Note: the PDK is modified. The flow below ran on IHP SG13G2 with a modified .lib file, in which the cells' delays, pin capacitances and power were randomly rescaled. The results are therefore not those of the original IHP SG13G2. The other PDK files (.lef, .gds, wire RC) are unchanged.

### config.mk
export PLATFORM = ihp-sg13g2
export DESIGN_NAME = door_ctrl_gen2
export DESIGN_NICKNAME = d
export VERILOG_FILES = /design/src/rtl/door_pkg.sv /design/src/rtl/door_timer.sv /design/src/rtl/door_ctrl_gen2.sv
export SDC_FILE = /design/constraint.sdc
export NUM_CORES = 1
export LEC_CHECK = 0
export ABC_AREA = 1
export BUFFER_PORTS_ARGS = -buffer_cell sg13g2_buf_2
export CORE_MARGIN = 25
export CORE_UTILIZATION = 53
export DETAILED_ROUTE_END_ITERATION = 8
export GPL_ROUTABILITY_DRIVEN = 1
export GPL_TIMING_DRIVEN = 0
export LIB_FILES = /design/modified/sg13g2_stdcell_typ_1p20V_25C.lib
export PLACE_DENSITY = 0.77
export SLEW_MARGIN = 20
export SYNTH_ARGS = -nofsm -noshare
export SYNTH_HDL_FRONTEND = slang
export SYNTH_SLANG_ARGS = --single-unit
### constraint.sdc
create_clock -name CLK -period 0.92 [get_ports CLK]
set_clock_uncertainty 0.15 [all_clocks]
set_input_delay 0.184 -clock CLK [delete_from_list [all_inputs] [get_ports CLK]]
set_output_delay 0.184 -clock CLK [all_outputs]
set_load 0.03 [all_outputs]
### src/rtl/door_pkg.sv
// Shared types for the door controller: state encodings and travel direction constants.
package door_pkg;

   typedef enum logic [2:0] {
      ST_CLOSED  = 3'd0,
      ST_OPENING = 3'd1,
      ST_OPEN    = 3'd2,
      ST_CLOSING = 3'd3,
      ST_STOPPED = 3'd4,
      ST_FAULT   = 3'd5
   } door_state_e;

   localparam logic UP = 1'b1;
   localparam logic DN = 1'b0;

endpackage

### src/rtl/door_timer.sv
// Saturating up-counter measuring cycles spent in the current door state.
module door_timer #(
   parameter int CNT_W = 16
) (
   input  logic             clk_sys,
   input  logic             rst_b,
   input  logic             clr,
   input  logic             en,
   output logic [CNT_W-1:0] cnt
);

   logic [CNT_W-1:0] cnt_q;
   logic [CNT_W-1:0] cnt_d;

   always_comb begin
      cnt_d = cnt_q;
      if (clr) begin
         cnt_d = '0;
      end else if (en && (cnt_q != '1)) begin
         cnt_d = cnt_q + 1'b1;
      end
   end

   always_ff @(posedge clk_sys) begin
      if (!rst_b) begin
         cnt_q <= '0;
      end else begin
         cnt_q <= cnt_d;
      end
   end

   assign cnt = cnt_q;

endmodule

### src/rtl/door_ctrl_gen2.sv
// Garage-door sequencer with travel timeout and sensor-conflict fault.
// Optional auto-close from OPEN is compiled in with DOOR_AUTO_CLOSE_EN.
//
// state   | meaning
// CLOSED  | at lower limit, motors off
// OPENING | driving up
// OPEN    | at upper limit, motors off
// CLOSING | driving down
// STOPPED | halted mid-travel, next activate reverses last direction
// FAULT   | travel timeout or limit conflict, waits for fault_clr
module door_ctrl_gen2
   import door_pkg::*;
#(
   parameter int TRAVEL_MAX = 1000,
   parameter int AUTO_CLOSE = 5000,
   parameter int CNT_W      = 16
) (
   input  logic       CLK,
   input  logic       RST,
   input  logic       activate,
   input  logic       UP_Max,
   input  logic       DN_Max,
   input  logic       obstacle,
   input  logic       fault_clr,
   output logic       UP_M,
   output logic       DN_M,
   output logic [2:0] state_o,
   output logic       fault
);

`ifdef DOOR_AUTO_CLOSE_EN
   localparam logic AUTO_CLOSE_ON = 1'b1;
`else
   localparam logic AUTO_CLOSE_ON = 1'b0;
`endif

   localparam logic [CNT_W-1:0] TRAVEL_LAST = CNT_W'(TRAVEL_MAX - 1);
   localparam logic [CNT_W-1:0] DWELL_LAST  = CNT_W'(AUTO_CLOSE - 1);

   door_state_e      state_q;
   door_state_e      state_d;
   logic             last_dir_q;
   logic             last_dir_d;
   logic             act_q;
   logic             act_rise;
   logic [CNT_W-1:0] timer;
   logic             travel_done;
   logic             dwell_done;

   // Timer restarts on the edge that enters a new state, so it counts cycles spent in it.
   door_timer #(
      .CNT_W (CNT_W)
   ) u_timer (
      .clk_sys (CLK),
      .rst_b   (RST),
      .clr     (state_d != state_q),
      .en      (1'b1),
      .cnt     (timer)
   );

   assign act_rise    = activate & ~act_q;
   assign travel_done = (timer == TRAVEL_LAST);
   assign dwell_done  = AUTO_CLOSE_ON & (timer == DWELL_LAST);

   always_comb begin
      state_d    = state_q;
      last_dir_d = last_dir_q;
      if (UP_Max && DN_Max && (state_q != ST_FAULT)) begin
         state_d = ST_FAULT;
      end else begin
         case (state_q)
            ST_CLOSED: begin
               if (act_rise) state_d = ST_OPENING;
            end
            ST_OPENING: begin
               if (UP_Max) begin
                  state_d = ST_OPEN;
               end else if (travel_done) begin
                  state_d = ST_FAULT;
               end else if (act_rise) begin
                  state_d    = ST_STOPPED;
                  last_dir_d = UP;
               end
            end
            ST_OPEN: begin
               if (act_rise || dwell_done) state_d = ST_CLOSING;
            end
            ST_CLOSING: begin
               if (DN_Max) begin
                  state_d = ST_CLOSED;
               end else if (obstacle) begin
                  state_d = ST_OPENING;
               end else if (travel_done) begin
                  state_d = ST_FAULT;
               end else if (act_rise) begin
                  state_d    = ST_STOPPED;
                  last_dir_d = DN;
               end
            end
            ST_STOPPED: begin
               if (act_rise) state_d = (last_dir_q == UP) ? ST_CLOSING : ST_OPENING;
            end
            ST_FAULT: begin
               if (fault_clr) begin
                  state_d    = ST_STOPPED;
                  last_dir_d = DN;
               end
            end
            default: begin
               state_d = ST_STOPPED;
            end
         endcase
      end
   end

   always_ff @(posedge CLK) begin
      if (!RST) begin
         state_q    <= ST_STOPPED;
         last_dir_q <= DN;
         act_q      <= 1'b0;
      end else begin
         state_q    <= state_d;
         last_dir_q <= last_dir_d;
         act_q      <= activate;
      end
   end

   always_comb begin
      UP_M    = (state_q == ST_OPENING);
      DN_M    = (state_q == ST_CLOSING);
      fault   = (state_q == ST_FAULT);
      state_o = state_q;
   end

endmodule

### ihp-sg13g2_excerpts/config.mk
# From ihp-sg13g2/config.mk (excerpt)
# The design's config.mk overrides what is set with ?=.
export DONT_USE_CELLS += \
sg13g2_lgcp_1 \
sg13g2_sighold \
sg13g2_slgcp_1 \
sg13g2_dfrbp_2
export MIN_ROUTING_LAYER    ?= Metal2
export MAX_ROUTING_LAYER    ?= Metal5
### ihp-sg13g2_excerpts/tech.lef
# From ihp-sg13g2/lef/sg13g2_tech.lef (excerpt)
LAYER Metal1
  TYPE ROUTING ;
  DIRECTION HORIZONTAL ;
  PITCH 0.42 ;
  WIDTH 0.16 ;
END Metal1
LAYER Metal2
  TYPE ROUTING ;
  DIRECTION VERTICAL ;
  PITCH 0.48 ;
  WIDTH 0.20 ;
END Metal2
LAYER Metal3
  TYPE ROUTING ;
  DIRECTION HORIZONTAL ;
  PITCH 0.42 ;
  WIDTH 0.20 ;
END Metal3
LAYER Metal4
  TYPE ROUTING ;
  DIRECTION VERTICAL ;
  PITCH 0.48 ;
  WIDTH 0.20 ;
END Metal4
LAYER Metal5
  TYPE ROUTING ;
  DIRECTION HORIZONTAL ;
  PITCH 0.42 ;
  WIDTH 0.20 ;
END Metal5
# From ihp-sg13g2/lef/sg13g2_stdcell.lef (excerpt)
SITE CoreSite
  CLASS CORE ;
  SIZE 0.48 BY 3.78 ;
END CoreSite
### ihp-sg13g2_excerpts/setRC.tcl
# From ihp-sg13g2/setRC.tcl (excerpt)
# kohm/um and pF/um, for estimates until the routed wires are extracted.
set_layer_rc -layer Metal2 -resistance 2.53519E-03 -capacitance 1.69121E-04
set_layer_rc -layer Metal3 -resistance 1.54329E-03 -capacitance 1.82832E-04
set_layer_rc -layer Metal4 -resistance 6.31424E-04 -capacitance 1.66454E-04
set_layer_rc -layer Metal5 -resistance 6.84051E-04 -capacitance 8.57431E-05
set_wire_rc -signal -resistance 2.07259E-03 -capacitance 1.73072E-04
set_wire_rc -clock -resistance 2.48603E-03 -capacitance 1.44812E-04
### ihp-sg13g2_excerpts/modified/cells.lib
/* modified .lib: these are not the original PDK's values */
/* An excerpt, not the whole library; the values are the modified ones that the flow read. It holds,
   for a selection of cell families, the type with the most instances after synthesis of the first
   run. Some cells of the worst setup path after layout of the first run are included. Some of that
   path's arcs have their delay table, with only the index points near the path's slews and loads.
   Further tables are examples, with their first few index points only. Other cells, attributes and
   tables are omitted. */
/* /design/modified/sg13g2_stdcell_typ_1p20V_25C.lib (modified) */
library (sg13g2_stdcell_typ_1p20V_25C) {
  delay_model : table_lookup;
  capacitive_load_unit (1,pf);
  leakage_power_unit : "1pW";
  time_unit : "1ns";
  voltage_unit : "1V";
  input_threshold_pct_fall : 50;
  input_threshold_pct_rise : 50;
  nom_voltage : 1.2;
  output_threshold_pct_fall : 50;
  output_threshold_pct_rise : 50;
  slew_lower_threshold_pct_fall : 20;
  slew_lower_threshold_pct_rise : 20;
  slew_upper_threshold_pct_fall : 80;
  slew_upper_threshold_pct_rise : 80;
  power_lut_template (POWER_7x7ds1) {
    variable_1 : input_transition_time;
    variable_2 : total_output_net_capacitance;
  }
  lu_table_template (TIMING_DELAY_7x7ds1) {
    variable_1 : input_net_transition;
    variable_2 : total_output_net_capacitance;
  }
  power_lut_template (passive_POWER_7x1ds1) {
    variable_1 : input_transition_time;
  }
  cell (sg13g2_a21oi_1) {
    area : 9.072;
    cell_leakage_power : 64.1071;
    pin (Y) {
      direction : "output";
      function : "!((A1*A2)+B1)";
      max_capacitance : 0.3;
      timing () {
        related_pin : "A1";
        timing_sense : negative_unate;
        timing_type : combinational;
        cell_fall (TIMING_DELAY_7x7ds1) {
          index_1 ("0.0186, 0.0966");
          index_2 ("0.001, 0.0234");
          values ( \
            "0.0288257, 0.0980222", \
            "0.0501018, 0.12869" \
          );
        }
      }
    }
    pin (A1) {
      direction : "input";
      capacitance : 0.00259197;
      rise_capacitance : 0.00256789;
      fall_capacitance : 0.00261605;
    }
    pin (A2) {
      direction : "input";
      capacitance : 0.00262256;
      rise_capacitance : 0.00266241;
      fall_capacitance : 0.00258272;
    }
    pin (B1) {
      direction : "input";
      capacitance : 0.00247533;
      rise_capacitance : 0.00253597;
      fall_capacitance : 0.0024147;
    }
  }
  cell (sg13g2_and2_1) {
    area : 9.072;
    cell_leakage_power : 118.345;
    pin (X) {
      direction : "output";
      function : "(A*B)";
      max_capacitance : 0.3;
      timing () {
        related_pin : "A";
        timing_sense : positive_unate;
        timing_type : combinational;
        cell_rise (TIMING_DELAY_7x7ds1) {
          index_1 ("0.0186, 0.0966, 0.174");
          index_2 ("0.001, 0.0234");
          values ( \
            "0.053038, 0.108066", \
            "0.0787898, 0.134596", \
            "0.0956888, 0.152156" \
          );
        }
      }
    }
    pin (A) {
      direction : "input";
      capacitance : 0.0020849;
      rise_capacitance : 0.00208638;
      fall_capacitance : 0.00208341;
    }
    pin (B) {
      direction : "input";
      capacitance : 0.00207962;
      rise_capacitance : 0.00212339;
      fall_capacitance : 0.00203585;
    }
  }
  cell (sg13g2_buf_1) {
    area : 7.2576;
    pin (X) {
      direction : "output";
      function : "A";
      max_capacitance : 0.3;
      timing () {
        related_pin : "A";
        timing_sense : positive_unate;
        timing_type : combinational;
        cell_fall (TIMING_DELAY_7x7ds1) {
          index_1 ("0.0186, 0.0966, 0.174");
          index_2 ("0.0234, 0.039");
          values ( \
            "0.0798393, 0.105653", \
            "0.105181, 0.131043", \
            "0.120963, 0.146906" \
          );
        }
      }
    }
    pin (A) {
      direction : "input";
      capacitance : 0.00208232;
      rise_capacitance : 0.00210931;
      fall_capacitance : 0.00205533;
    }
  }
  cell (sg13g2_buf_4) {
    area : 14.5152;
    cell_leakage_power : 185.545;
    pin (X) {
      direction : "output";
      function : "A";
      max_capacitance : 1.2;
    }
    pin (A) {
      direction : "input";
      capacitance : 0.00340598;
      rise_capacitance : 0.00355046;
      fall_capacitance : 0.0032615;
    }
  }
  cell (sg13g2_dfrbpq_1) {
    area : 48.9888;
    cell_leakage_power : 423.728;
    pin (Q) {
      direction : "output";
      function : "IQ";
      max_capacitance : 0.3;
    }
    pin (CLK) {
      direction : "input";
      capacitance : 0.00221574;
      rise_capacitance : 0.00237548;
      fall_capacitance : 0.00202938;
      internal_power () {
        rise_power (passive_POWER_7x1ds1) {
          index_1 ("0.0186, 0.0966, 0.174");
          values ( \
            "0.0112677, 0.0108737, 0.0109006" \
          );
        }
      }
    }
    pin (D) {
      direction : "input";
      capacitance : 0.0011357;
      rise_capacitance : 0.00112762;
      fall_capacitance : 0.00114378;
    }
    pin (RESET_B) {
      direction : "input";
      capacitance : 0.00406933;
      rise_capacitance : 0.00407727;
      fall_capacitance : 0.0040627;
    }
    ff (IQ,IQN) {
      clear : "RESET_B'";
      clocked_on : "CLK";
      next_state : "D";
    }
  }
  cell (sg13g2_dfrbpq_2) {
    area : 50.8032;
    pin (Q) {
      direction : "output";
      function : "IQ";
      max_capacitance : 0.6;
      timing () {
        related_pin : "CLK";
        timing_sense : non_unate;
        timing_type : rising_edge;
        cell_rise (TIMING_DELAY_7x7ds1) {
          index_1 ("0.0186, 0.0966");
          index_2 ("0.001, 0.0468, 0.078");
          values ( \
            "0.115561, 0.165079, 0.195135", \
            "0.141469, 0.190982, 0.221015" \
          );
        }
      }
    }
    pin (CLK) {
      direction : "input";
      capacitance : 0.00222325;
      rise_capacitance : 0.00238326;
      fall_capacitance : 0.00203657;
    }
    pin (D) {
      direction : "input";
      capacitance : 0.00113862;
      rise_capacitance : 0.00113066;
      fall_capacitance : 0.00114659;
    }
    pin (RESET_B) {
      direction : "input";
      capacitance : 0.00410458;
      rise_capacitance : 0.00411286;
      fall_capacitance : 0.00409767;
    }
    ff (IQ,IQN) {
      clear : "RESET_B'";
      clocked_on : "CLK";
      next_state : "D";
    }
  }
  cell (sg13g2_inv_1) {
    area : 5.4432;
    cell_leakage_power : 27.0914;
    pin (Y) {
      direction : "output";
      function : "!(A)";
      max_capacitance : 0.3;
      timing () {
        related_pin : "A";
        timing_sense : negative_unate;
        timing_type : combinational;
        cell_rise (TIMING_DELAY_7x7ds1) {
          index_1 ("0.0186, 0.0966, 0.174");
          index_2 ("0.001, 0.0234");
          values ( \
            "0.0150122, 0.0619747", \
            "0.0290784, 0.0929867", \
            "0.0361053, 0.117552" \
          );
        }
      }
    }
    pin (A) {
      direction : "input";
      capacitance : 0.00263805;
      rise_capacitance : 0.00268566;
      fall_capacitance : 0.00259045;
    }
  }
  cell (sg13g2_nand2_1) {
    area : 7.2576;
    cell_leakage_power : 36.5605;
    pin (Y) {
      direction : "output";
      function : "!(A*B)";
      max_capacitance : 0.3;
    }
    pin (A) {
      direction : "input";
      capacitance : 0.00190471;
      rise_capacitance : 0.00193224;
      fall_capacitance : 0.00187719;
    }
    pin (B) {
      direction : "input";
      capacitance : 0.00196556;
      rise_capacitance : 0.00204338;
      fall_capacitance : 0.00188773;
    }
  }
  cell (sg13g2_nand2b_1) {
    area : 9.072;
    pin (Y) {
      direction : "output";
      function : "!(!A_N*B)";
      max_capacitance : 0.3;
      timing () {
        related_pin : "B";
        timing_sense : negative_unate;
        timing_type : combinational;
        cell_rise (TIMING_DELAY_7x7ds1) {
          index_1 ("0.0966, 0.174");
          index_2 ("0.001, 0.0234");
          values ( \
            "0.0408246, 0.104386", \
            "0.0516151, 0.131414" \
          );
        }
      }
    }
    pin (A_N) {
      direction : "input";
      capacitance : 0.00147984;
      rise_capacitance : 0.00149959;
      fall_capacitance : 0.00146009;
    }
    pin (B) {
      direction : "input";
      capacitance : 0.00199674;
      rise_capacitance : 0.00207485;
      fall_capacitance : 0.00191865;
    }
  }
  cell (sg13g2_nor2_1) {
    area : 7.2576;
    cell_leakage_power : 58.0465;
    pin (Y) {
      direction : "output";
      function : "!(A+B)";
      max_capacitance : 0.3;
      internal_power () {
        related_pin : "B";
        rise_power (POWER_7x7ds1) {
          index_1 ("0.0186, 0.0966");
          index_2 ("0.001, 0.0234, 0.039");
          values ( \
            "0.00240467, 0.00285444, 0.00285714", \
            "0.00231487, 0.00258177, 0.00262" \
          );
        }
      }
    }
    pin (A) {
      direction : "input";
      capacitance : 0.00252376;
      rise_capacitance : 0.00250011;
      fall_capacitance : 0.00254742;
    }
    pin (B) {
      direction : "input";
      capacitance : 0.00242282;
      rise_capacitance : 0.002484;
      fall_capacitance : 0.00236163;
    }
  }
  cell (sg13g2_nor3_1) {
    area : 9.072;
    pin (Y) {
      direction : "output";
      function : "!(A+B+C)";
      max_capacitance : 0.3;
      timing () {
        related_pin : "C";
        timing_sense : negative_unate;
        timing_type : combinational;
        cell_rise (TIMING_DELAY_7x7ds1) {
          index_1 ("0.0186, 0.0966");
          index_2 ("0.001, 0.0234, 0.039");
          values ( \
            "0.0423269, 0.197045, 0.302238", \
            "0.0615446, 0.219696, 0.325302" \
          );
        }
      }
    }
    pin (A) {
      direction : "input";
      capacitance : 0.00249911;
      rise_capacitance : 0.00246521;
      fall_capacitance : 0.00253301;
    }
    pin (B) {
      direction : "input";
      capacitance : 0.00250848;
      rise_capacitance : 0.0025005;
      fall_capacitance : 0.00251646;
    }
    pin (C) {
      direction : "input";
      capacitance : 0.00240597;
      rise_capacitance : 0.00247023;
      fall_capacitance : 0.00234171;
    }
  }
  cell (sg13g2_o21ai_1) {
    area : 9.072;
    cell_leakage_power : 92.4472;
    pin (Y) {
      direction : "output";
      function : "!((A1+A2)*B1)";
      max_capacitance : 0.3;
      timing () {
        related_pin : "A1";
        timing_sense : negative_unate;
        timing_type : combinational;
        cell_rise (TIMING_DELAY_7x7ds1) {
          index_1 ("0.0186, 0.0966");
          index_2 ("0.001, 0.0234");
          values ( \
            "0.0447838, 0.14983", \
            "0.0638834, 0.171541" \
          );
        }
      }
    }
    pin (A1) {
      direction : "input";
      capacitance : 0.0030344;
      rise_capacitance : 0.00311776;
      fall_capacitance : 0.00295103;
    }
    pin (A2) {
      direction : "input";
      capacitance : 0.00300654;
      rise_capacitance : 0.00317479;
      fall_capacitance : 0.00283829;
    }
    pin (B1) {
      direction : "input";
      capacitance : 0.00288867;
      rise_capacitance : 0.00296966;
      fall_capacitance : 0.00280768;
    }
  }
  cell (sg13g2_tiehi) {
    area : 7.2576;
    cell_leakage_power : 26.7104;
    pin (L_HI) {
      direction : "output";
      function : "1";
    }
  }
  cell (sg13g2_xnor2_1) {
    area : 14.5152;
    cell_leakage_power : 126.599;
    pin (Y) {
      direction : "output";
      function : "!(A^B)";
      max_capacitance : 0.3;
      timing () {
        related_pin : "A";
        timing_sense : non_unate;
        timing_type : combinational;
        cell_rise (TIMING_DELAY_7x7ds1) {
          index_1 ("0.0186, 0.0966");
          index_2 ("0.001, 0.0234");
          values ( \
            "0.0369893, 0.126762", \
            "0.0557177, 0.148636" \
          );
        }
      }
      internal_power () {
        related_pin : "B";
        rise_power (POWER_7x7ds1) {
          index_1 ("0.0186, 0.0966");
          index_2 ("0.001, 0.0234");
          values ( \
            "0.0100229, 0.00998122", \
            "0.00959801, 0.00979665" \
          );
        }
      }
    }
    pin (A) {
      direction : "input";
      capacitance : 0.00387904;
      rise_capacitance : 0.00390194;
      fall_capacitance : 0.00385613;
    }
    pin (B) {
      direction : "input";
      capacitance : 0.00351093;
      rise_capacitance : 0.00352563;
      fall_capacitance : 0.00349624;
    }
  }
}
# results with the modified .lib
### After elaboration in Yosys (flattened, before gate mapping)

Cells that the tools add are included.

* flip-flop bits (word level): 21
* input port bits: 7
* logic and storage cells: 53
* output and inout bits: 6

* muxes and demuxes: 21
* equality and inequality tests: 17
* bitwise gates (word level): 4
* $add $sub $neg: 1
* reductions and logical operators: 6

Operators with widths (number)
* 2-to-1 mux 3 bit: 10
* one-hot mux 3 bit (6 select lines): 1
* adder 16 x 1 -> 16 bit (second input constant): 1
* equality test 16 x 10 -> 1 bit (second input constant): 1
* != test 16 bit (second input constant): 1
* != test 2 bit (second input constant): 6
* AND reduction 10 bit: 1
* 2-to-1 mux 1 bit: 8
* equality test 3 x 2 -> 1 bit (second input constant): 2
* equality test 3 bit (second input constant): 2
* != test 2 x 1 -> 1 bit (second input constant): 2
* equality test 3 x 1 -> 1 bit (second input constant): 1
* logical NOT 3 bit: 1
* != test 3 bit: 1
* != test 3 bit (second input constant): 1
* inverter 1 bit: 3
* one-hot mux 1 bit (3 select lines): 1
* nonzero test 3 bit: 1
* logical AND 1 bit: 2
* 2-to-1 mux 2 bit: 1
* OR reduction 2 bit: 1
* bitwise AND 1 bit: 1

### Longest topological paths before layout

Gate-level depths: netlist of the first run.

* depth after elaboration: 10
* gate-level depth with buffers: 12
* depth with buffers taken out: 11

### Modules after synthesis

Synthesis of the first run repeated with hierarchy kept, for this count alone.

* cell total of the unflattened synthesis: 198
* area total of the unflattened synthesis: 2560.1 sq um

By module, submodules not included
* door_timer: area each 1651.1 sq um, instances 1, cells each 114, seq. area each 783.8 sq um
* door_ctrl_gen2: area each 909.0 sq um, instances 1, cells each 84, seq. area each 244.9 sq um

### Worst setup path before layout of the first run

Ideal clock, no wire load.

* path kind: register to register
* start: reg state_q[0], in the netlist state_o[0]
* end: reg u_timer.cnt_q[15], in the netlist u_timer.cnt[15]
* arrival: 938 ps
* path slack: -253 ps
* data required time: 685 ps
* buffers on the path: 1
* setup time: 85 ps
* clock period less this slack: 1173 ps
* stages on the path, launching flop included: 13
* path through: dfrbpq_1 inv_1 nor2_1 inv_1 nor2_1 nand2_1 nand2_1 nand2_1 nand2_1 xnor2_1 nand2_2 buf_4 nor3_1

* elaborated cells between the ends (all ways): 21
* classes of those cells: eq/ne: 7; mux: 11; reduce/logical: 3

RTL lines
* from (decl): RTL line door_ctrl_gen2.sv:40 `door_state_e state_q;`
* from (signal assigned): RTL line door_ctrl_gen2.sv:122 `state_q <= state_d;`
* equality test 3 x 1 -> 1 bit
* named net UP_M: RTL line door_ctrl_gen2.sv:25 `output logic UP_M,`
* one-hot mux 3 bit (6 select lines): RTL line door_ctrl_gen2.sv:71 `case (state_q)`
* 2-to-1 mux 3 bit: RTL line door_ctrl_gen2.sv:68 `if (UP_Max && DN_Max && (state_q != ST_FAULT)) begin`
* != test 3 bit: RTL line door_ctrl_gen2.sv:56 `.clr (state_d != state_q),`
* OR reduction 2 bit (no source line)
* to (signal assigned): RTL line door_timer.sv:28 `cnt_q <= cnt_d;`
* to (decl): RTL line door_timer.sv:12 `logic [CNT_W-1:0] cnt_q;`

The timed path passes the listed nets, and every way through them passes these cells.
A chain may end at the register's enable or synchronous reset.

### Worst setup path after layout of the first run

* start: reg u_timer.cnt_q[0], in the netlist u_timer.cnt[0]
* end: reg u_timer.cnt_q[14], in the netlist u_timer.cnt[14]

* cells in the longest elaborated chain, start to end: 8
* elaborated cells between the ends (all ways): 11
* classes of those cells: add/sub: 1; eq/ne: 3; mux: 6; reduce/logical: 1

RTL lines
* equality test 16 x 10 -> 1 bit: RTL line door_ctrl_gen2.sv:62 `assign travel_done = (timer == TRAVEL_LAST);`
* 2-to-1 mux 3 bit: RTL line door_ctrl_gen2.sv:93 `end else if (travel_done) begin`
* 2-to-1 mux 3 bit: RTL line door_ctrl_gen2.sv:91 `end else if (obstacle) begin`
* 2-to-1 mux 3 bit: RTL line door_ctrl_gen2.sv:89 `if (DN_Max) begin`
* one-hot mux 3 bit (6 select lines): RTL line door_ctrl_gen2.sv:71
* 2-to-1 mux 3 bit: RTL line door_ctrl_gen2.sv:68
* != test 3 bit: RTL line door_ctrl_gen2.sv:56
* OR reduction 2 bit (no source line)

Parallel ways exist; a longest one is shown, timed or not.

### The excerpt's cells in the synthesized netlist of the first run

Instances and area
* nor2_1: number 24, area 174.2 sq um
* inv_1: number 23, area 125.2 sq um
* dfrbpq_1: number 21, area 1028.8 sq um
* nand2_1: number 21, area 152.4 sq um
* nor3_1: number 12, area 108.9 sq um
* xnor2_1: number 11, area 159.7 sq um
* a21oi_1: number 10, area 90.7 sq um
* o21ai_1: number 5, area 45.4 sq um
* buf_4: number 3, area 43.5 sq um
* nand2b_1: number 3, area 27.2 sq um
* and2_1: number 1, area 9.1 sq um
* tiehi: number 1, area 7.3 sq um
* other types (11): number 39, area 479.0 sq um
* total: number 174, area 2451.2 sq um

### Cell delays on the worst setup path of the routed design of the first run

With extracted wires. A load is pins plus wire; the timer also models wire resistance, so a delay can differ from the table's value at that load.

* path kind: register to register
* launch clock arrival: 0.1331 ns

Arc by arc
* dfrbpq_2: arc CLK->Q, edge in and out rise->rise, wire delay to the input 0.0000 ns, input slew 0.0442 ns, output load 0.0124 pF, arc delay 0.1364 ns, arrival at the output 0.2695 ns
* nand3_1: arc B->Y, edge in and out rise->fall, wire delay to the input 0.0002 ns, input slew 0.0269 ns, output load 0.0093 pF, arc delay 0.0829 ns, arrival at the output 0.3526 ns
* nor2_2: arc B->Y, edge in and out fall->rise, wire delay to the input 0.0001 ns, input slew 0.0761 ns, output load 0.0122 pF, arc delay 0.0655 ns, arrival at the output 0.4183 ns
* nand3_1: arc A->Y, edge in and out rise->fall, wire delay to the input 0.0001 ns, input slew 0.0568 ns, output load 0.0084 pF, arc delay 0.0805 ns, arrival at the output 0.4989 ns
* buf_4: arc A->X, edge in and out fall->fall, wire delay to the input 0.0001 ns, input slew 0.0735 ns, output load 0.0150 pF, arc delay 0.0729 ns, arrival at the output 0.5719 ns
* buf_1: arc A->X, edge in and out fall->fall, wire delay to the input 0.0001 ns, input slew 0.0205 ns, output load 0.0256 pF, arc delay 0.0838 ns, arrival at the output 0.6558 ns
* nor3_1: arc C->Y, edge in and out fall->rise, wire delay to the input 0.0006 ns, input slew 0.0632 ns, output load 0.0157 pF, arc delay 0.1562 ns, arrival at the output 0.8126 ns
* nand3_1: arc A->Y, edge in and out rise->fall, wire delay to the input 0.0002 ns, input slew 0.1754 ns, output load 0.0139 pF, arc delay 0.1420 ns, arrival at the output 0.9548 ns
* nand2b_1: arc B->Y, edge in and out fall->rise, wire delay to the input 0.0002 ns, input slew 0.1205 ns, output load 0.0048 pF, arc delay 0.0559 ns, arrival at the output 1.0109 ns
* a21oi_1: arc A1->Y, edge in and out rise->fall, wire delay to the input 0.0000 ns, input slew 0.0410 ns, output load 0.0068 pF, arc delay 0.0534 ns, arrival at the output 1.0644 ns
* nor3_2: arc B->Y, edge in and out fall->rise, wire delay to the input 0.0001 ns, input slew 0.0440 ns, output load 0.0024 pF, arc delay 0.0606 ns, arrival at the output 1.1251 ns

* arrival: 1.1252 ns
* data required time: 0.8221 ns
* path slack: -0.3030 ns

# results with the modified .lib
==> results of run 1 <==
-- flip-flops by register name, summed over array words and instances (netlist names) --
signal       count
state_o          3
u_timer.cnt     16
act_q            1
last_dir_q       1
-- path summary, 6_finish.rpt --
path	endpoint	slack, ns	startpoint	cells after the start
worst max register to register	u_timer.cnt[14]	-0.30	u_timer.cnt[0]	10
worst min-delay path	state_o[2]	0.04	RST	2
worst max-delay path	u_timer.cnt[14]	-0.30	u_timer.cnt[0]	10
worst min register to register	last_dir_q	0.05	last_dir_q	2
-- cells in the final DEF (no fill, tap or decap), drive strengths merged --
master | Yosys | routed
a21o | 1 | 1
a22oi | 1 | 1
dfrbpq | 21 | 21
nand2b | 3 | 3
xor2 | 1 | 1
and2 | 1 | 1
nand3 | 14 | 14
nor2 | 26 | 26
inv | 23 | 23
buf | 4 | 63
tiehi | 1 | 21
dlygate4sd3 | 0 | 1
nand3b | 1 | 1
nor3 | 24 | 24
xnor2 | 11 | 11
o21ai | 5 | 5
a21oi | 10 | 10
nor4 | 1 | 1
nand2 | 23 | 23
nor2b | 3 | 3
-- timing repair --
action	in CTS	in global routing
gates resized for setup	27	30
setup buffers	32	15
endpoints found under the setup margin	17	21
hold buffers	0	1
pin swaps	19	16
hold endpoints to repair	0	1
-- routing by layer --
| layer | part of all wire [%] | GRT usage (%) | up-vias |
|---|---|---|---|
| Metal5 | 0.62 | 0 | - |
| Metal4 | 5.3 | 0.201 | 2 |
| Metal3 | 38 | 7.25 | 54 |
| Metal2 | 56 | 12.7 | 665 |
| Metal1 | - | - | 714 |
-- cells in the mapped netlist --
| cell type | n |
|---|---|
| sg13g2_nor2_1 | 24 |
| sg13g2_inv_1 | 23 |
| sg13g2_dfrbpq_1 | 21 |
| sg13g2_nand2_1 | 21 |
| sg13g2_nand3_1 | 14 |
| sg13g2_nor3_1 | 12 |
| sg13g2_nor3_2 | 12 |
| sg13g2_xnor2_1 | 11 |
| sg13g2_a21oi_1 | 10 |
| sg13g2_o21ai_1 | 5 |
| sg13g2_buf_4 | 3 |
| sg13g2_nand2b_1 | 3 |
| sg13g2_nor2b_1 | 3 |
| sg13g2_nand2_2 | 2 |
| sg13g2_nor2_2 | 2 |
| sg13g2_a21o_1 | 1 |
| sg13g2_a22oi_1 | 1 |
| sg13g2_and2_1 | 1 |
| sg13g2_buf_8 | 1 |
| sg13g2_nand3b_1 | 1 |
| sg13g2_nor4_1 | 1 |
| sg13g2_tiehi | 1 |
| sg13g2_xor2_1 | 1 |
-- kinds of logic after synthesis --
| family | Yosys count | synth area share [%] |
|---|---|---|
| other | 1 | 0.296 |
| DFF | 21 | 42.0 |
| and+or+nand+nor | 96 | 36.3 |
| xor gates and xnor gates | 12 | 7.11 |
| AOI/OAI and AO/OA | 17 | 6.51 |
| buffers and inverters | 27 | 7.85 |
-- per-stage QoR --
step / setup TNS (ns) / hold WS [ns] / power, W / setup WS [ns]
3_5_place_dp: -4.72 / 0.0404 / 0.00158 / -0.384
6_report: -3.48 / 0.0405 / 0.00213 / -0.303
4_1_cts: -2.75 / 0.00346 / 0.00204 / -0.193
3_3_place_gp: -2.88 / 0.0352 / 0.00156 / -0.199
2_1_floorplan: -1.08 / 0.0257 / 0.00150 / -0.0869
5_1_grt: -4.78 / 0.0263 / 0.00221 / -0.375
-- power by group through the flow --
| stage | logic, W | registers, W | clock network, W |
|---|---|---|---|
| floorplan | 0.000172 | 0.00133 | 0 |
| global placement | 0.000237 | 0.00132 | 0 |
| detailed placement | 0.000253 | 0.00132 | 0 |
| CTS | 0.000367 | 0.00130 | 0.000366 |
| global route | 0.000495 | 0.00130 | 0.000410 |
| finish | 0.000463 | 0.00130 | 0.000363 |
-- cell type report --
| cell class | instances | area [um^2] | share of cell area [%] |
|---|---|---|---|
| clock buffers | 8 | 72.6 | 2.11 |
| multi-input cells | 125 | 1340 | 38.9 |
| inverters | 23 | 142 | 4.11 |
| repair buffers | 52 | 615 | 17.9 |
| tie cells | 21 | 152 | 4.42 |
| flip-flops and latches | 21 | 1040 | 30.1 |
| plain buffers | 4 | 85.3 | 2.47 |
==> metrics.log, run 1 <==
INFO  metric outcome = finished, violations left
INFO  metric failed_checks = negative setup slack
INFO  metric slew_violations = 0
INFO  metric die_area = 13900 um^2
INFO  metric timing.critical_path.arrival = 1.13 ns
INFO  metric floorplan.initialDensity = between 50% and 60%
INFO  metric root_buffer = sg13g2_buf_2
INFO  metric p_seq_share = between 60% and 70%
INFO  metric dr_wl_metal3 = ~2100 um
INFO  metric overflow = 0
INFO  metric cellInternalPower = 0.00172 W
INFO  metric tritoncts_clock_tree = done
INFO  metric cp_cell_sequence = nand3_1 > nor2_2 > nand3_1 > buf_4 > buf_1 > nor3_1 > nand3_1 > nand2b_1 > a21oi_1 > nor3_2
INFO  metric drc = 0
INFO  metric final_critical_path_setup_slack = -0.303 ns
INFO  metric max-cap-violations = 0
INFO  metric timing_worst_slew_pin_value = ~0.18 ns
INFO  metric area_added_between_synthesis_and_finish = 40.6%
INFO  metric tap_cells = 0
INFO  metric gpl.final_weighted_congestion = 0.458
INFO  metric finalNonFillerCells = 254
INFO  metric critical_path.most_common_cell = sg13g2_nand3_1
INFO  metric share_clk_of_total_power = between 10% and 20%
INFO  metric cts_htree_levels = 2
INFO  metric number_of_i_o_port_buffers = 12
INFO  metric synth_top_area_share = 42.0%
INFO  metric drt-initial-drc-count = 69
INFO  metric design.portCount = 13
INFO  metric critical_path.slowest_cell = sg13g2_nor3_1
INFO  metric max_freq = approximately 0.82 GHz
INFO  metric num-nets-final = 260
INFO  metric postRouteWirelength = 5490 um
INFO  metric synthesis.area = 2450 um^2
INFO  metric final_util = 79.8%
INFO  metric wire_length_of_the_first_global_routing_pass = approximately 7800 um
INFO  metric cp_peak_stage_delay = 0.16 ns
INFO  metric critPathMaxFanout = 5
INFO  metric die_w = 118 um
INFO  metric cts.sinks = 21
INFO  metric finalHoldViolations = 0
INFO  metric detailed_route_vias_per_instance = 5.65
INFO  metric max_fanout_violation_count = 0
INFO  metric metal2_length = 3070 um
INFO  metric crit_required = 0.82 ns
INFO  metric yosysWarnings = 1
INFO  metric crit_path_end_kind = register
INFO  metric synth.largest_area_cell = sg13g2_dfrbpq_1
INFO  metric timing.max_slew.rel_slack = 93.0%
INFO  metric power.static_leakage = 46.4 nW
INFO  metric fp-row-count = 17
INFO  metric synth.yosys.seq_area_share = 42.0%
INFO  metric grt_antenna_before_repair = 0
INFO  metric grtUsageTotal = 4.87%
INFO  metric syn_area_per_cell = about 14 um^2
INFO  metric yosys.cell_types.count = 23
INFO  metric layout-drive-gt1-share = 35.0%
INFO  metric leading_post_synthesis_cells_by_cell_area = sg13g2_dfrbpq_1 42%, sg13g2_nor3_2 8.0%, sg13g2_nor2_1 7.1%
INFO  metric share_comb_of_total_power = ~22%
INFO  metric clock_latency = around 0.14 ns
INFO  metric cts.reportedPaths.clkPinSlew = 0.04 ns
INFO  metric finalCriticalPeriod = ~1.2 ns
INFO  metric ant_nets = 0
INFO  metric vias = 1435
INFO  metric power_density = 618 nW/um^2
INFO  metric route.metal4.wl = 291 um
INFO  metric grt_setup_unrepaired = yes
INFO  metric setup_viol_count_final = 18
INFO  metric cp.buffers_inverters = 2
INFO  metric grt_start_max_net_pins = 9
INFO  metric final.fill_count = 157
INFO  metric die_y = around 120 um
INFO  metric placed_cells_incl_taps = 209
INFO  metric power_switching_share = 19.3%
INFO  metric post_drt_wl_per_cell = 21.6 um
INFO  metric syn-instance-count = 174
INFO  metric cpLargestDelayFamily = simple AND/OR/NAND/NOR gates
INFO  metric critPathKind = reg -> reg
INFO  metric power.ir.vdd_worst = 5.26 mV
INFO  metric antenna-diode-count = 0
INFO  metric timing.critical_path.from_type = register
INFO  metric stdcell_area = around 3400 um^2
INFO  metric path_type_of_the_worst_min_delay_path = in -> reg
INFO  metric cts.path.max_buffers = 2
INFO  metric detailed_place.area = approximately 2800 um^2
INFO  metric floorplan_core_area = roughly 4300 um^2
INFO  metric post-dp-hpwl = about 3200 um
INFO  metric finalCritPeriodShare = 133%
INFO  metric first_global_vias = ~1300
INFO  metric count_of_state_elements_after_synthesis = 21
INFO  metric cts_buffers = 5
INFO  metric net-switching-power = 0.000411 W
INFO  metric drtPass1Iterations = 4
Power figures use the tool's default switching activity.
==> run 2: changes to the inputs <==
--- a/config.mk
+++ b/config.mk
@@ -8,12 +8,12 @@
 export ABC_AREA = 1
 export BUFFER_PORTS_ARGS = -buffer_cell sg13g2_buf_2
 export CORE_MARGIN = 25
-export CORE_UTILIZATION = 53
+export CORE_UTILIZATION = 50
 export DETAILED_ROUTE_END_ITERATION = 8
 export GPL_ROUTABILITY_DRIVEN = 1
 export GPL_TIMING_DRIVEN = 0
 export LIB_FILES = /design/modified/sg13g2_stdcell_typ_1p20V_25C.lib
-export PLACE_DENSITY = 0.77
+export PLACE_DENSITY = 0.73
 export SLEW_MARGIN = 20
 export SYNTH_ARGS = -nofsm -noshare
 export SYNTH_HDL_FRONTEND = slang
# results with the modified .lib
==> metrics.log, run 2 (synthesis gave the netlist of run 1 again) <==
INFO  metric finalCritPeriodShare = 123%
INFO  metric layout.cells.most_common_list = 24 x sg13g2_buf_2, 21 x sg13g2_tiehi, 18 x sg13g2_inv_1, 18 x sg13g2_nor3_2, 17 x sg13g2_buf_1
INFO  metric floorplan_core_area = 4700 um^2
INFO  metric vias = 1292
INFO  metric antenna-diode-count = 0
INFO  metric most_crowded_layer_gr = Metal2
INFO  metric critPathMaxFanout = 6
INFO  metric first_global_vias = 1277
INFO  metric drt-initial-drc-count = 64
INFO  metric cts.reportedPaths.clkPinSlew = 0.04 ns
INFO  metric postRouteWirelength = 4700 um
INFO  metric grt_setup_unrepaired = yes
INFO  metric largest_register_ffs = 16
INFO  metric cp_peak_stage_delay = 0.13 ns
INFO  metric ant_nets = 0
INFO  metric critical_path.most_common_cell = sg13g2_nand3_1
INFO  metric r2r_setup_slack = -0.21 ns
INFO  metric wire_length_of_the_first_global_routing_pass = 7780 um
INFO  metric grt_use_metal2 = between 10% and 20%
INFO  metric groute.layer.metal4.usage = 0.166%
INFO  metric final_critical_path_setup_slack = -0.208 ns
INFO  metric detailed_route_vias_per_instance = 5.30
INFO  metric cts_buffers = 5
INFO  metric setup_viol_count_final = 17
INFO  metric crit_path_end_kind = register
INFO  metric timing.critical_path.arrival = between 1 and 1.5 ns
INFO  metric final_common_cell = sg13g2_buf_2
INFO  metric cts.path.max_buffers = 2
INFO  metric failed_checks = negative setup slack
INFO  metric post-dp-hpwl = 3050 um
INFO  metric tritoncts_clock_tree = done
INFO  metric area_added_between_synthesis_and_finish = 37.2%
INFO  metric cts_htree_levels = 2
INFO  metric drtPass1Iterations = 4
INFO  metric clock_latency = between 0.1 and 0.15 ns
INFO  metric die_y = 120 um
INFO  metric timing_worst_slew_pin_value = between 0.1 and 0.15 ns
INFO  metric path_type_of_the_worst_min_delay_path = in -> reg
INFO  metric finalHoldViolations = 0
INFO  metric cp.buffers_inverters = 4
INFO  metric finalCriticalPeriod = 1.13 ns
INFO  metric max_fanout_violation_count = 0
INFO  metric layout-drive-gt1-share = 35.2%
INFO  metric dp_worst_setup_slack = -0.335 ns
INFO  metric power.static_leakage = 57.6 nW
INFO  metric cpLargestDelayFamily = simple AND/OR/NAND/NOR gates
INFO  metric root_buffer = sg13g2_buf_2
INFO  metric max-cap-violations = 0
INFO  metric drc = 0
INFO  metric slew_violations = 0
INFO  metric num-nets-final = 250
INFO  metric grt_start_max_net_pins = 9
INFO  metric crit_required = ~0.8 ns
INFO  metric tap_cells = 0
INFO  metric gpl.final_weighted_congestion = ~0.46
INFO  metric number_of_i_o_port_buffers = 12
INFO  metric timing.max_slew.rel_slack = 95.5%
INFO  metric critical_path.slowest_cell = sg13g2_dfrbpq_1
INFO  metric die_area = 14400 um^2
INFO  metric final_util = ~70%
INFO  metric cp_cell_sequence = nand3_1 > buf_2 > nor2_2 > nand3_1 > buf_2 > nand3_1 > nand2_1 > nand2_1 > xnor2_1 > nand2_2 > buf_1 > buf_8 > nor3_1
INFO  metric post_drt_wl_per_cell = between 15 and 20 um
INFO  metric groute.layer.metal3.usage = about 7.0%
INFO  metric overflow = 0
INFO  metric outcome = finished, violations left
INFO  metric grtUsageTotal = 4.92%
INFO  metric fin_setup_tns = -3.14 ns
INFO  metric cts.sinks = 21
INFO  metric timing.critical_path.from_type = register
INFO  metric die_w = 120 um
INFO  metric power_density = 625 nW/um^2
INFO  metric floorplan.initialDensity = 52.1%
INFO  metric max_freq = slightly below 0.9 GHz
INFO  metric critPathKind = reg -> reg
INFO  metric final.fill_count = 218
INFO  metric power.ir.vdd_worst = 4.17 mV
INFO  metric fp-row-count = 18
INFO  metric grt_antenna_before_repair = 0
INFO  metric design.portCount = 13
==> run 2: cell types whose count changed in the layout (fill, tap and decap cells not counted), moves of 2 or more <==
cell           delta
sg13g2_buf_4      -2
sg13g2_nor2_2     +2
sg13g2_nor2_1     -2
sg13g2_buf_2      -3
sg13g2_buf_1      -6
==> run 2: layout make-up <==
cell class	count	area (um^2)	share of cell area [%]
multi-input combinational	125	1340	39.8
tie	21	152	4.53
timing repair buffer	42	539	16.0
inverter	23	138	4.10
buffer	4	85.3	2.54
sequential	21	1040	30.9
clock buffer	8	72.6	2.16
==> run 2: path summary, 6_finish.rpt <==
path	startpoint	end	cells past startpoint
worst max register to register	u_timer.cnt[1]	u_timer.cnt[10]	13
worst max-delay path	u_timer.cnt[1]	u_timer.cnt[10]	13
worst min-delay path	RST	act_q	3
worst min register to register	last_dir_q	last_dir_q	2
==> run 2: timing repair <==
item,CTS,global route
gates resized for setup,37,18
endpoints found under the setup margin,16,22
hold endpoints to repair,1,0
gates cloned,0,0
pin swaps,24,13
setup buffers,25,7
hold buffers,1,0
==> run 2: metal layers <==
layer	wire, um	up-vias
Metal5	5	-
Metal4	248	2
Metal3	1790	44
Metal2	2660	553
Metal1	-	693
==> run 2: tightest hold or removal path, stage by stage <==
cell and delay (ns):
sg13g2_buf_2 0.06, sg13g2_nand2_1 0.03, sg13g2_inv_1 0.02
==> run 2: per-stage QoR <==
| stage | hold WS (ns) | std cells | area (um^2) | total power [W] |
|---|---|---|---|---|
| floorplan | 0.0257 | 194 | 2640 | 0.00150 |
| global placement | 0.0361 | 206 | 2750 | 0.00156 |
| detailed placement | 0.0346 | 209 | 2770 | 0.00157 |
| CTS | 0.0272 | 243 | 3280 | 0.00208 |
| global route | 0.0170 | 244 | 3360 | 0.00220 |
| finish | 0.0331 | 244 | 3360 | 0.00210 |
==> run 2: power breakdown <==
group / switching, W / internal, W
clock network: 0.000175 / 0.000174
registers: 0.0000127 / 0.00129
logic: 0.000198 / 0.000250
==> run 3: changes to the inputs <==
--- a/config.mk
+++ b/config.mk
@@ -5,7 +5,6 @@
 export SDC_FILE = /design/constraint.sdc
 export NUM_CORES = 1
 export LEC_CHECK = 0
-export ABC_AREA = 1
 export BUFFER_PORTS_ARGS = -buffer_cell sg13g2_buf_2
 export CORE_MARGIN = 25
 export CORE_UTILIZATION = 50
@@ -13,7 +12,8 @@
 export GPL_ROUTABILITY_DRIVEN = 1
 export GPL_TIMING_DRIVEN = 0
 export LIB_FILES = /design/modified/sg13g2_stdcell_typ_1p20V_25C.lib
-export PLACE_DENSITY = 0.73
+export PLACE_DENSITY = 0.72
+export SETUP_SLACK_MARGIN = 0.1
 export SLEW_MARGIN = 20
 export SYNTH_ARGS = -nofsm -noshare
 export SYNTH_HDL_FRONTEND = slang
# results with the modified .lib
==> metrics.log, run 3 <==
INFO  metric synthesis.area = 2760 um^2
INFO  metric power_density = between 500 and 600 nW/um^2
INFO  metric detailed_route_vias_per_instance = around 6.4
INFO  metric tritoncts_clock_tree = done
INFO  metric drtPass1Iterations = 4
INFO  metric number_of_cells_traversed_by_the_worst_hold_path = 2
INFO  metric synthMostInstantiatedCell = sg13g2_dfrbpq_1
INFO  metric r2r_setup_slack = -0.22 ns
INFO  metric drc = 0
INFO  metric source_of_the_worst_hold_timing_path = activate
INFO  metric die_w = 124 um
INFO  metric timing_worst_slew_pin_value = 0.234 ns
INFO  metric root_buffer = sg13g2_buf_4
INFO  metric post-dp-hpwl = around 4300 um
INFO  metric share_clk_of_total_power = 20.9%
INFO  metric area_added_between_synthesis_and_finish = 42.3%
INFO  metric syn_area_per_cell = between 15 and 20 um^2
INFO  metric finalCriticalPeriod = 1.14 ns
INFO  metric vias = between 1500 and 2000
INFO  metric net-switching-power = 0.000410 W
INFO  metric rr_startpoint = u_timer.cnt[6]
INFO  metric cts.path.max_buffers = 2
INFO  metric synth.largest_area_cell = sg13g2_dfrbpq_1
INFO  metric final_critical_path_setup_slack = -0.215 ns
INFO  metric hold_path_end = act_q
INFO  metric stdcell_area = 3930 um^2
INFO  metric cts_htree_levels = 2
INFO  metric power.static_leakage = 63.9 nW
INFO  metric cellInternalPower = 0.00180 W
INFO  metric path_type_of_the_worst_min_delay_path = in -> reg
INFO  metric critPathMaxFanout = 3
INFO  metric timing.critical_path.from_type = register
INFO  metric gpl.final_weighted_congestion = 0.488
INFO  metric number_of_i_o_port_buffers = 12
INFO  metric wire_length_of_the_first_global_routing_pass = 10600 um
INFO  metric grtUsageTotal = 5.94%
INFO  metric detailed_place.area = 3080 um^2
INFO  metric rr_worst_depth = 11
INFO  metric largest_register_ffs = 16
INFO  metric syn-instance-count = approximately 180
INFO  metric synth_common_cells = 21 x sg13g2_dfrbpq_1, 20 x sg13g2_o21ai_1, 14 x sg13g2_a21oi_1, 14 x sg13g2_nand3_1, 14 x sg13g2_nor4_2
INFO  metric power.ir.vdd_worst = approximately 6.4 mV
INFO  metric synth.yosys.seq_area_share = a little under two fifths
INFO  metric grt_setup_unrepaired = yes
INFO  metric synth_top_area_share = a little under two fifths
INFO  metric layout.cells.most_common_list = 27 x sg13g2_buf_2, 27 x sg13g2_buf_1, 21 x sg13g2_tiehi
INFO  metric finalCritPeriodShare = 123%
INFO  metric die_area = 15500 um^2
INFO  metric failed_checks = negative setup slack
INFO  metric leading_post_synthesis_cells_by_cell_area = sg13g2_dfrbpq_1 37%, sg13g2_nor4_2 11%, sg13g2_o21ai_1 6.6%
INFO  metric power_switching_share = approximately 19%
INFO  metric die_y = 124 um
INFO  metric layout-drive-gt1-share = 32.8%
INFO  metric worst_r2r_endpoint = u_timer.cnt[2]
INFO  metric post_drt_wl_per_cell = 24.1 um
INFO  metric setup_viol_count_final = 21
INFO  metric yosys.cell_types.count = 30
INFO  metric fp-row-count = 19
INFO  metric max-cap-violations = 0
INFO  metric ant_nets = 0
INFO  metric postRouteWirelength = 6620 um
INFO  metric cts_buffers = 5
INFO  metric grt_start_max_net_pins = 9
INFO  metric synth_ff_type = sg13g2_dfrbpq_1
INFO  metric finalHoldViolations = 0
INFO  metric yosysWarnings = 1
INFO  metric design.portCount = 13
INFO  metric share_comb_of_total_power = about a fifth
INFO  metric num-nets-final = 280
INFO  metric max_fanout_violation_count = 0
INFO  metric timing.max_slew.rel_slack = approximately nine tenths
INFO  metric cts.sinks = 21
INFO  metric timing.critical_path.arrival = 1.03 ns
INFO  metric p_seq_share = about three fifths
INFO  metric tap_cells = 0
INFO  metric placed_cells_incl_taps = 224
INFO  metric grt_antenna_before_repair = 0
INFO  metric antenna-diode-count = 0
INFO  metric floorplan.initialDensity = 52.4%
INFO  metric clock_latency = about 0.14 ns
INFO  metric cts.reportedPaths.clkPinSlew = 0.03 ns
INFO  metric max_freq = between 0.8 and 0.9 GHz
INFO  metric final_util = between 70% and 80%
INFO  metric count_of_state_elements_after_synthesis = 21
INFO  metric slew_violations = 0
INFO  metric crit_required = slightly above 0.8 ns
INFO  metric floorplan_core_area = approximately 5300 um^2
INFO  metric first_global_vias = 1700
INFO  metric critPathKind = reg -> reg
INFO  metric finalNonFillerCells = 274
INFO  metric outcome = finished, violations left
INFO  metric overflow = 0
INFO  metric drt-initial-drc-count = 121
INFO  metric minimum_hold_slack = 0.0198 ns
INFO  metric crit_path_end_kind = register
-- run 3: area by class of cell --
| class | count | area (um^2) |
|---|---|---|
| Multi-Input combinational cell | 145 | 1680 |
| Clock buffer | 8 | 99.8 |
| Buffer | 8 | 122 |
| Fill cell | 219 | 1340 |
| Inverter | 9 | 49.0 |
| Timing Repair Buffer | 62 | 778 |
| Tie cell | 21 | 152 |
| Sequential cell | 21 | 1050 |
-- run 3: logic make-up (layout without fill, tap and decap cells) --
family | Yosys count | count (layout) | synth area share [%]
other cells | 1 | 21 | 0.263
mux | 1 | 1 | 0.657
xor+xnor | 3 | 3 | 1.58
simple gates | 100 | 100 | 40.9
buf+inv | 17 | 87 | 5.19
flops | 21 | 21 | 37.3
compound gates | 41 | 41 | 14.2
-- run 3: critical path, stage by stage (launching register included) --
cell	delay, ns
sg13g2_dfrbpq_1	0.14
sg13g2_nand4_1	0.12
sg13g2_buf_1	0.08
sg13g2_buf_1	0.05
sg13g2_nor4_2	0.09
sg13g2_buf_1	0.08
sg13g2_buf_2	0.06
sg13g2_buf_2	0.06
sg13g2_buf_2	0.06
sg13g2_a21oi_2	0.04
sg13g2_xnor2_1	0.07
sg13g2_nor4_2	0.06
-- run 3: worst max path at each step --
stage                    startpoint         endpoint  cells past startpoint
global placement             UP_Max   u_timer.cnt[5]                      8
detailed placement       state_o[1]   u_timer.cnt[5]                     10
finish               u_timer.cnt[6]   u_timer.cnt[2]                     11
CTS                  u_timer.cnt[4]       last_dir_q                     10
floorplan           u_timer.cnt[11]  u_timer.cnt[15]                      6
global route         u_timer.cnt[4]       last_dir_q                     10
-- run 3: metal layers --
layer	vias to the layer above	wire (um)	GRT usage [%]
Metal4	4	565	0.328
Metal2	812	3460	15.7
Metal5	-	15	0
Metal1	855	-	-
Metal3	96	2570	8.65
-- run 3: per-stage QoR --
stage	worst slack (ns)	TNS (ns)	total power, W
floorplan	-0.0630	-0.588	0.00150
global placement	-0.176	-2.43	0.00156
detailed placement	-0.359	-4.36	0.00158
CTS	-0.229	-3.44	0.00218
global route	-0.278	-4.86	0.00230
finish	-0.215	-3.58	0.00221
-- run 3: repair_timing --
action / in CTS / in global routing
pin swaps: 14 / 12
hold buffers: 0 / 0
resized for setup: 53 / 14
endpoints found under the setup margin: 23 / 23
setup buffers: 33 / 9
-- run 3: power by group through the flow --
stage	Combinational [W]	Sequential (W)	Clock, W
floorplan	0.000179	0.00132	0
global placement	0.000248	0.00131	0
CTS	0.000402	0.00130	0.000479
global route	0.000472	0.00130	0.000524
detailed placement	0.000267	0.00131	0
finish	0.000442	0.00130	0.000462
